## src/rtl/to8bit.sv

```systemverilog
// to8bit: serializes an 8, 16 or 32-bit word into a stream of bytes.
// Handshake: a word is taken on a rising edge where inValid & inReady;
// inReady depends only on enb and the current state, never on inValid.
// dataOut/outValid are registered; outValid high means dataOut carries
// byte number 'contador' of the word latched with width code dataSInternal.
module to8bit #(
   parameter bit MSB_FIRST = 1'b1
) (
   input  logic        clk,
   input  logic        rst,
   input  logic        enb,
   input  logic [1:0]  dataS,
   input  logic [7:0]  dataIn,
   input  logic [15:0] dataIn16,
   input  logic [31:0] dataIn32,
   input  logic        inValid,
   output logic        inReady,
   output logic [7:0]  dataOut,
   output logic        outValid,
   output logic [1:0]  contador,
   output logic [1:0]  dataSInternal
);

   typedef enum logic {
      IDLE  = 1'b0,
      SHIFT = 1'b1
   } state_t;

   state_t      state;
   logic [31:0] word;
   logic [31:0] sel_word;
   logic [1:0]  last;
   logic        accept;

   // Index of the final byte for a width code (codes 00 and 11 are both 8 bit).
   function automatic logic [1:0] last_idx(input logic [1:0] code);
      logic [1:0] r;
      case (code)
         2'b01:   r = 2'd1;
         2'b10:   r = 2'd3;
         default: r = 2'd0;
      endcase
      return r;
   endfunction

   // Byte k of word w in emission order; pos counts bytes up from the LSB.
   function automatic logic [7:0] pick(input logic [31:0] w,
                                       input logic [1:0]  code,
                                       input logic [1:0]  k);
      logic [1:0]  pos;
      logic [31:0] sh;
      pos = MSB_FIRST ? (last_idx(code) - k) : k;
      sh  = w >> {pos, 3'b000};
      return sh[7:0];
   endfunction

   // Route the source picked by dataS into a zero-extended 32-bit word.
   always_comb begin
      sel_word = 32'h0;
      case (dataS)
         2'b01:   sel_word = {16'h0, dataIn16};
         2'b10:   sel_word = dataIn32;
         default: sel_word = {24'h0, dataIn};
      endcase
   end

   // Ready when idle or when the last byte of the held word is on the output;
   // held low during reset and whenever the block is stalled.
   always_comb begin
      last    = last_idx(dataSInternal);
      inReady = ~rst & enb & ((state == IDLE) | ((state == SHIFT) & (contador == last)));
      accept  = inValid & inReady;
   end

   // Two-state serializer: load on accept, step one byte per enabled cycle.
   always_ff @(posedge clk or posedge rst) begin
      if (rst) begin
         state         <= IDLE;
         word          <= 32'h0;
         dataOut       <= 8'h00;
         outValid      <= 1'b0;
         contador      <= 2'd0;
         dataSInternal <= 2'b00;
      end else if (enb) begin
         if (accept) begin
            state         <= SHIFT;
            word          <= sel_word;
            dataSInternal <= dataS;
            dataOut       <= pick(sel_word, dataS, 2'd0);
            contador      <= 2'd0;
            outValid      <= 1'b1;
         end else if (state == SHIFT) begin
            if (contador != last) begin
               contador <= contador + 2'd1;
               dataOut  <= pick(word, dataSInternal, contador + 2'd1);
            end else begin
               // Word finished with nothing queued behind it; dataOut keeps its last byte.
               state    <= IDLE;
               outValid <= 1'b0;
               contador <= 2'd0;
            end
         end
      end
   end

endmodule

```

## config.mk

```make
export PLATFORM = ihp-sg13g2
export DESIGN_NAME = to8bit
export DESIGN_NICKNAME = d
export VERILOG_FILES = /design/src/rtl/to8bit.sv
export SDC_FILE = /design/constraint.sdc
export NUM_CORES = 1
export LEC_CHECK = 0
export BUFFER_PORTS_ARGS = -buffer_cell sg13g2_buf_4
export CORE_MARGIN = 35
export CORE_UTILIZATION = 29
export CTS_BUF_LIST = sg13g2_buf_8
export DETAILED_ROUTE_END_ITERATION = 10
export PLACE_DENSITY = 0.58
export SYNTH_ARGS = -nofsm -noshare
export SYNTH_HDL_FRONTEND = slang
export SYNTH_SLANG_ARGS = --single-unit
```

## constraint.sdc

```tcl
create_clock -name clk -period 2 [get_ports clk]
set_input_delay 0.2 -clock clk [delete_from_list [all_inputs] [get_ports clk]]
set_output_delay 0.2 -clock clk [all_outputs]
set_load 0.05 [all_outputs]
```

Word level (Yosys, flattened, before mapping). Cells that the tools add are included.

Magnitude comparators: 0. Div/mod/pow operators: 0. Reduce and logical (&&, ||, !) cells: 6. $add $sub $neg: 2. Shift operators: 2. Bitwise gates (word level): 7. $mul: 0. Eq/ne operators: 7. Mux-type cells: 21.

Operators with widths (number): 32-bit one-hot mux with 2 select lines (1); 32-bit by 5-bit right shift with 8-bit output (2); 8-bit two-way mux (3); 2-bit two-way mux (9); 2-bit one-hot mux with 2 select lines (2); 1-bit two-way mux (6); 3-bit AND reduction (2); 1-bit AND (4); 2-bit by 1-bit equality test with 1-bit output, second input constant (2); 2-bit equality test, second input constant (2); 2-bit AND reduction (2); 2-bit nonzero test (2); 2-bit by 1-bit adder with 2-bit output, second input constant (1); 2-bit equality test (1); 2-bit != test (1); 2-bit != test, second input constant (1); 1-bit NOT (2); 2-bit subtractor (1); 1-bit OR (1).

ROM bits: 0. Memories: 0. Bits in latches: 0. Bits in writable memories: 0. Flip-flop bits (word level): 46. Logic and storage cells: 51.

Longest topological paths before layout. Gate-level depths: netlist of the first run.

Depth in word-level cells: 14. Gate-level depth with buffers: 7. Gate-level depth less buffers: 5.

Worst setup path before layout of the first run. No wires, ideal clock.

Kind: input to register. From: input port rst. To: register dataSInternal[1]. Stages: 6. Setup time: 0.124 ns. Arrival: 1.587 ns. Path slack: 0.289 ns. Path through: inv_1 nand3_1 nor2_2 buf_8 buf_16 mux2_1.

Word-level cells in the longest chain between the ends: 5.

Ends and longest elaborated chain: start: declaration (RTL line 10) `input logic rst,`; 1-bit NOT (RTL line 71) `inReady = ~rst & enb & ((state == IDLE) | ((state == SHIFT) & (contador == last)));`; 1-bit AND (2 in a row) (RTL line 71); 1-bit AND (RTL line 72) `accept = inValid & inReady;`; 2-bit AND reduction (no line); end signal: assignment (RTL line 88) `dataSInternal <= dataS;`; end: declaration (RTL line 21) `output logic [1:0] dataSInternal`.

No other way between the ends. A chain may end at the register's enable or synchronous reset.

Final worst setup path of the first run.
From: register dataSInternal[0]. To: register word[10].

Word-level cells in the longest chain between the ends: 8.

Ends and longest elaborated chain: 2-bit equality test / 2-bit by 1-bit equality test with 1-bit output (equally long branches) (RTL line 38) `case (code)`; 2-bit one-hot mux with 2 select lines (*) (RTL line 38); 2-bit equality test (*) (RTL line 71); 1-bit AND (*) (RTL line 71); 1-bit OR (*) (RTL line 71); 1-bit AND (*) (RTL line 71); 1-bit AND (*) (RTL line 72); 2-bit AND reduction (no line) (*); end signal: assignment (RTL line 87) `word <= sel_word;`; end: declaration (RTL line 30) `logic [31:0] word;`.

Mark *: on every way between the ends. The rest lies on a longest branch, timed or not.

==> summary.md, run 1 <==
| Metric | Value |
|---|---|
| VDD IR max | `14.69 mV` |
| Initial Utilization | `30.48%` |
| Layout area overhead | `24.29%` |
| WP data arrival | `1.56 ns` |
| CP Launch Type | `flip-flop` |
| Crit-path max cell delay | `0.22 ns` |
| Final setup violation count | `0` |
| Rel. slew slack | `77.84%` |
| Leakage | `0.7078 uW` |
| Pre-antenna DRT Iters | `4` |
| Net Count, Synth | `364` |
| H-tree Lvls | `3` |
| Total CTS buffers | `9` |
| Cells resized by post-CTS repair | `0` |
| Wire length per cell | `30.96 um` |
| Later-pin clock latency in the skew report | `0.18 ns` |
| PD cells | `635.7 nW/um2` |
| Share of power burned in registers | `46.5%` |
| Top post-synthesis cells by area | `dfrbpq_1 43%, mux2_1 15%, mux4_1 5.8%` |
| Core Region | `17,270 um2` |
| Critical Path Slowest Stage Cell | `dfrbpq_1` |
| Tot GR Track Use | `4.102%` |
| First-pass GRT wire length | `18,730 um` |
| Total negative setup slack | `0 ns` |
| Worst Skew | `0.002721 ns` |
| Routed length on Metal2 | `6475 um` |
| # port buffers | `75` |
| Tcrit/Tclk final | `74.86%` |
| P_sw | `1127 uW` |
| Final RePlAce weighted congestion | `0.5277` |
| Ratio of cells with drive above 1 in the final layout | `22.72%` |
| # Post-CTS Setup Buffers | `0` |
| Final hold vios | `0` |
| Remaining Overflow, GRT | `0` |
| Synth Register Bits | `46` |
| DRT antenna net count | `0` |
| Mapped cell area | `5265 um2` |
| Sw frac | `27.08%` |
| Status | `finished, final reports clean` |
| Clock tree sinks | `46` |
| Vert. Die Dim | `204.7 um` |
| Chip width | `204.7 um` |
| Non-Filler Instances | `405` |
| Logic pwr share | `40.0%` |
| Pins over their fanout limit | `0` |
| Max Cap Viol | `0` |
| Clock share of power | `13.5%` |
| Max frequency | `0.6679 GHz` |
| Synthesized instance count | `302` |
| Synth cell types | `28` |
| Top layer in use | `Metal4` |
| Worst-margin pin slew | `0.5555 ns` |
| Detailed-route via count | `2,321` |
| Post-Place Cells | `394` |
| Register Area | `2253 um2` |
| Initial antenna violation count | `0` |
| CTS tree | `built` |
| Layout fillers | `1,114` |
| Yosys top cell by area | `dfrbpq_1` |
| Synth warn | `1` |
| NumNets Final | `467` |
| Synth top area share | `42.80%` |
| RSZ-0062 raised after global routing | `no` |
| Metal4 wire length | `175 um` |
| CP cell instances | `nor2b_2 > or4_1 > and3_1 > nor2_2 > buf_4 > buf_1 > mux2_1` |
| Initial DRC Count | `80` |
| Largest net degree at the start of global routing | `9` |
| Hold path depth | `3` |
| Area of the die | `41,920 um2` |
| Synth Area per Inst | `17.44 um2` |
| WL Metal3 | `5889 um` |
| Multi-input logic area | `2455 um2` |
| DP HPWL | `10,540 um` |
| Cts hold-fix bufs | `0` |
| Clk root buf | `buf_8` |
| Vias in the first global route | `2,614` |
| Crit path kind | `flip-flop to flip-flop` |
| # diodes | `0` |
| CP Capture Type | `flip-flop` |
| Max Transition Viols Final | `0` |
| I/O pin total | `76` |
| Worst r2r path cells | `7` |
| Cell Rows | `34` |
| CP max FO | `8` |
| Required @ worst endpoint | `2.06 ns` |
| Seq/Total Area, Yosys | `42.80%` |
| Max clock buf depth | `2` |
| DRC | `0` |
| Hold Path Class | `input pin to flip-flop` |
| Final Power | `4161 uW` |
| Final WL | `12,540 um` |
| Reg clk slew, reported paths | `0.03 ns` |
| Via-to-Cell Ratio | `5.731` |
| # Taps | `0` |
| Internal power | `3033 uW` |
| Min Clock Period, post-route | `1.497 ns` |
==> final cells by class <==
| cell class | instances | area share, % |
|---|---|---|
| Inverter | 43 | 3.576 |
| Timing Repair Buffer | 113 | 21.07 |
| Multi-Input combinational cell | 192 | 37.51 |
| Clock buffer | 9 | 3.244 |
| Sequential cell | 46 | 34.43 |
| Clock inverter | 2 | 0.1663 |
==> worst max-delay path, delay by kind of cell, from the launching register on <==
family	cells	cell delay, ns
DFF	1	0.22
and+or+nand+nor	4	0.58
buffers and inverters	2	0.36
muxes	1	0.21
==> Yosys cell counts, drive strengths merged <==
master / count
a21oi: 2
nand3: 10
or3: 2
and4: 1
or2: 8
a221oi: 8
o21ai: 32
mux4: 8
or4: 1
xor2: 1
a21o: 2
dfrbpq: 46
nand2: 13
nor2b: 5
nor3: 9
a22oi: 9
and2: 17
nand2b: 17
nor2: 1
mux2: 43
buf: 21
inv: 43
and3: 1
xnor2: 2
==> kinds of logic (layout without fill, tap and decap cells) <==
group | count (synthesis) | in the layout | synth area share [%]
AOI/OAI and AO/OA | 53 | 53 | 10.40
buffers and inverters | 64 | 167 | 10.58
and+or+nand+nor | 85 | 85 | 14.78
xor gates and xnor gates | 3 | 3 | 0.8271
DFF | 46 | 46 | 42.80
muxes | 51 | 51 | 20.61
==> per-layer routing <==
layer   global-route usage, %  vias up
Metal4                0.02061        0
Metal1                      -     1279
Metal2                  9.697     1015
Metal3                  6.955       27
Metal5                      0        -
==> cell usage in the layout (no fill, tap or decap) <==
cell,instances
a21o_1,2
a21oi_1,2
a221oi_1,8
a22oi_1,9
and2_1,17
and3_1,1
and4_1,1
buf_1,33
buf_2,4
buf_4,76
buf_8,9
dfrbpq_1,46
inv_1,45
mux2_1,43
mux4_1,8
nand2_1,13
nand2b_1,17
nand3_1,10
nor2_2,1
nor2b_1,3
nor2b_2,2
nor3_1,9
o21ai_1,32
or2_1,8
or3_1,2
or4_1,1
xnor2_1,2
xor2_1,1
==> path summary, 6_finish.rpt <==
path | startpoint | end | slack [ns]
max | dataSInternal[0] | word[10] | 0.50
min | dataIn32[17] | word[17] | 0.28
max reg2reg | dataSInternal[0] | word[10] | 0.50
min reg2reg | word[18] | word[18] | 0.32
max in group asynchronous | rst | word[18] | 0.90
min in group asynchronous | rst | contador[1] | 0.32
==> metrics by stage <==
step | cell area (um2) | hold WS (ns) | utilization [%] | setup WS, ns
6_report | 6545 | 0.2804 | 37.89 | 0.5028
5_1_grt | 6545 | 0.2672 | 37.89 | 0.3950
4_1_cts | 6545 | 0.2694 | 37.89 | 0.4808
3_5_place_dp | 6321 | 0.3097 | 36.60 | 0.5075
3_3_place_gp | 6321 | 0.3066 | 36.60 | 0.5439
2_1_floorplan | 5265 | 0.2988 | - | 0.2887
==> sequential cells by signal (all words and copies together), names as in the netlist <==
| register | cells |
|---|---|
| contador | 2 |
| dataOut | 8 |
| dataSInternal | 2 |
| outValid | 1 |
| state | 1 |
| word | 32 |
==> power groups by stage <==
| stage | registers, uW | logic (uW) | clock network, uW |
|---|---|---|---|
| 6_report | 1930 | 1670 | 562 |
| 2_1_floorplan | 2100 | 1110 | 0 |
| 4_1_cts | 1940 | 1700 | 571 |
| 3_3_place_gp | 1940 | 1670 | 0 |
| 5_1_grt | 1970 | 1800 | 603 |
| 3_5_place_dp | 1950 | 1690 | 0 |
(Power assumes the default switching activity.)
==> inputs of run 2 (changes only) <==
--- a/config.mk
+++ b/config.mk
@@ -10,7 +10,7 @@
 export CORE_UTILIZATION = 29
 export CTS_BUF_LIST = sg13g2_buf_8
 export DETAILED_ROUTE_END_ITERATION = 10
-export PLACE_DENSITY = 0.58
+export PLACE_DENSITY = 0.6
 export SYNTH_ARGS = -nofsm -noshare
 export SYNTH_HDL_FRONTEND = slang
 export SYNTH_SLANG_ARGS = --single-unit
==> constraint.sdc (replaced) <==
create_clock -name clk -period 1.3 [get_ports clk]
set_input_delay 0.13 -clock clk [delete_from_list [all_inputs] [get_ports clk]]
set_output_delay 0.13 -clock clk [all_outputs]
set_load 0.05 [all_outputs]
==> run 2 against run 1 <==
Compared with the run above: critical path depth down 1; utilization up 1.4 points; sequential power up 54%; final cell count up 4.7%; hold slack worse by 0.069 ns; largest cell class unchanged.
==> summary.md, run 2 (synthesis gave the netlist of run 1 again) <==
| Metric | Value |
|---|---|
| Rel. slew slack | `90.77% (was 77.84%)` |
| Min Clock Period, post-route | `1.240 ns (was 1.497 ns)` |
| Remaining Overflow, GRT | `0 (unchanged)` |
| Cell Rows | `34 (unchanged)` |
| Worst hold slack | `0.2112 ns (was 0.2804 ns)` |
| Max frequency | `0.8063 GHz (was 0.6679 GHz)` |
| Multi-input logic area | `2466 um2 (was 2455 um2)` |
| Layout area overhead | `28.84% (was 24.29%)` |
| Tot GR Track Use | `4.122% (was 4.102%)` |
| # port buffers | `75 (unchanged)` |
| WP data arrival | `1.27 ns (was 1.56 ns)` |
| Largest net degree at the start of global routing | `9 (unchanged)` |
| CP cell instances | `nor2b_2 > mux2_1 > xor2_1 > buf_8 > mux4_1 > a221oi_1 (was nor2b_2 > or4_1 > and3_1 > nor2_2 > buf_4 > buf_1 > mux2_1)` |
| Final WS setup | `0.05974 ns (was 0.5028 ns)` |
| Critical Path Slowest Stage Cell | `mux4_1 (was dfrbpq_1)` |
| Initial DRC Count | `96 (was 80)` |
| DRC | `0 (unchanged)` |
| I/O pin total | `76 (unchanged)` |
| PD cells | `974.2 nW/um2 (was 635.7 nW/um2)` |
| Commonest non-fill, non-tap cell in the layout | `buf_4 (unchanged)` |
| Vert. Die Dim | `204.7 um (unchanged)` |
| Total negative setup slack | `0 ns (unchanged)` |
| Detailed-route via count | `2,430 (was 2,321)` |
| Status | `finished, final reports clean (unchanged)` |
| Area of the die | `41,920 um2 (unchanged)` |
| Hold Path Class | `input pin to flip-flop (unchanged)` |
| CP max FO | `8 (unchanged)` |
| Final setup violation count | `0 (unchanged)` |
| Most frequent cells in the layout | `75 x buf_4, 49 x inv_1, 43 x mux2_1, 43 x dfrbpq_1, 41 x buf_1 (was 76 x buf_4, 46 x dfrbpq_1, 45 x inv_1)` |
| Leakage | `0.6980 uW (was 0.7078 uW)` |
| Worst slack, placed | `0.04044 ns (was 0.5075 ns)` |
| Crit-path max cell delay | `0.23 ns (was 0.22 ns)` |
| Clock tree sinks | `46 (unchanged)` |
| Pre-antenna DRT Iters | `4 (unchanged)` |
| Vias in the first global route | `2,656 (was 2,614)` |
| Core Region | `17,270 um2 (unchanged)` |
| Largest Register | `word (unchanged)` |
| Ratio of cells with drive above 1 in the final layout | `24.53% (was 22.72%)` |
| Tcrit/Tclk final | `95.40% (was 74.86%)` |
| Cts hold-fix bufs | `0 (unchanged)` |
| Number of flip-flops under the largest register name | `32 (unchanged)` |
| DRT antenna net count | `0 (unchanged)` |
| Total CTS buffers | `9 (unchanged)` |
| CP Capture Type | `flip-flop (unchanged)` |
| CP Launch Type | `flip-flop (unchanged)` |
| Largest regs | `word x32, dataOut x8 (unchanged)` |
| Worst Skew | `0.002727 ns (was 0.002721 ns)` |
| DP HPWL | `10,780 um (was 10,540 um)` |
| Final instance area | `6784 um2 (was 6545 um2)` |
| Required @ worst endpoint | `1.33 ns (was 2.06 ns)` |
| NumNets Final | `481 (was 467)` |
| Worst-margin pin slew | `0.2315 ns (was 0.5555 ns)` |
| Max Cap Viol | `0 (unchanged)` |
| Wire length per cell | `30.20 um (was 30.96 um)` |
| Chip width | `204.7 um (unchanged)` |
| Final RePlAce weighted congestion | `0.5277 (unchanged)` |
| Initial Utilization | `30.48% (unchanged)` |
| Final WL | `12,810 um (was 12,540 um)` |
| Crit path kind | `flip-flop to flip-flop (unchanged)` |
| Via-to-Cell Ratio | `5.731 (about the same)` |
| Initial antenna violation count | `0 (unchanged)` |
| Max clock buf depth | `2 (unchanged)` |
| Reg clk slew, reported paths | `0.03 ns (about the same)` |
| Max Transition Viols Final | `0 (unchanged)` |
| CTS tree | `built (unchanged)` |
| Layout fillers | `1,101 (was 1,114)` |
| Pins over their fanout limit | `0 (unchanged)` |
| Final hold vios | `0 (unchanged)` |
| Cell family with most CP delay | `multiplexers (was simple AND/OR/NAND/NOR gates)` |
| CP bufs+invs | `1 (was 2)` |
| Clk root buf | `buf_8 (unchanged)` |
| H-tree Lvls | `3 (unchanged)` |
| RSZ-0062 raised after global routing | `yes (was no)` |
| # Taps | `0 (unchanged)` |
| Register Area | `2259 um2 (was 2253 um2)` |
| # diodes | `0 (unchanged)` |
| Later-pin clock latency in the skew report | `0.17 ns (was 0.18 ns)` |
| First-pass GRT wire length | `19,200 um (was 18,730 um)` |
| Dpl cell area | `6492 um2 (was 6321 um2)` |
| VDD IR max | `17.92 mV (was 14.69 mV)` |
==> run 2: cell count changes in the layout (fill, tap and decap cells not counted), sizes merged <==
cell,delta
buf,+14
inv,+5
==> run 2: per-stage QoR <==
step,instances,total power [uW],utilization [%]
after detailed placement,403,5720,37.58
after global routing,424,6925,39.28
after floorplan,302,4950,-
after global placement,403,5664,37.58
final,424,6609,39.28
after CTS,419,6620,39.03
==> run 2: power breakdown <==
part           switching [uW]  internal (uW)
combinational            1200           1550
sequential                233           2730
clock                     369            525
==> run 2: layout make-up <==
class | instances | share of cell area, %
multi-input combinational | 192 | 36.35
sequential | 46 | 33.30
timing repair buffer | 127 | 23.19
inverter | 43 | 3.477
clock buffer | 9 | 3.129
clock inverter | 7 | 0.5616
==> run 2: timing repair <==
action	CTS	global route
setup endpoints to repair	0	19
setup buffers	0	5
gates resized for setup	0	2
==> run 2: worst register-to-register path, stage by stage, from the launching register on <==
cell and delay, ns:
dfrbpq_2 0.20, nor2b_2 0.14, mux2_1 0.12, xor2_1 0.14
buf_8 0.14, mux4_1 0.23, a221oi_1 0.14
==> run 2: worst paths after layout <==
| path | slack [ns] | start | cells after the start | end |
|---|---|---|---|---|
| max in group asynchronous | 0.52 | rst | 4 | word[2] |
| setup reg to reg | 0.06 | contador[0] | 6 | dataOut[4] |
| hold / removal | 0.21 | dataIn32[17] | 3 | word[17] |
| min in group asynchronous | 0.24 | rst | 2 | contador[0] |
| hold reg to reg | 0.32 | word[6] | 1 | word[6] |
| setup / recovery | 0.06 | contador[0] | 6 | dataOut[4] |
==> run 2: metal layers <==
layer / routed length [um] / up-vias / GRT usage, %
Metal1: - / 1311 / -
Metal3: 5895 / 32 / 6.824
Metal4: 147 / 0 / 0
Metal2: 6762 / 1087 / 9.975
Metal5: 0 / - / 0
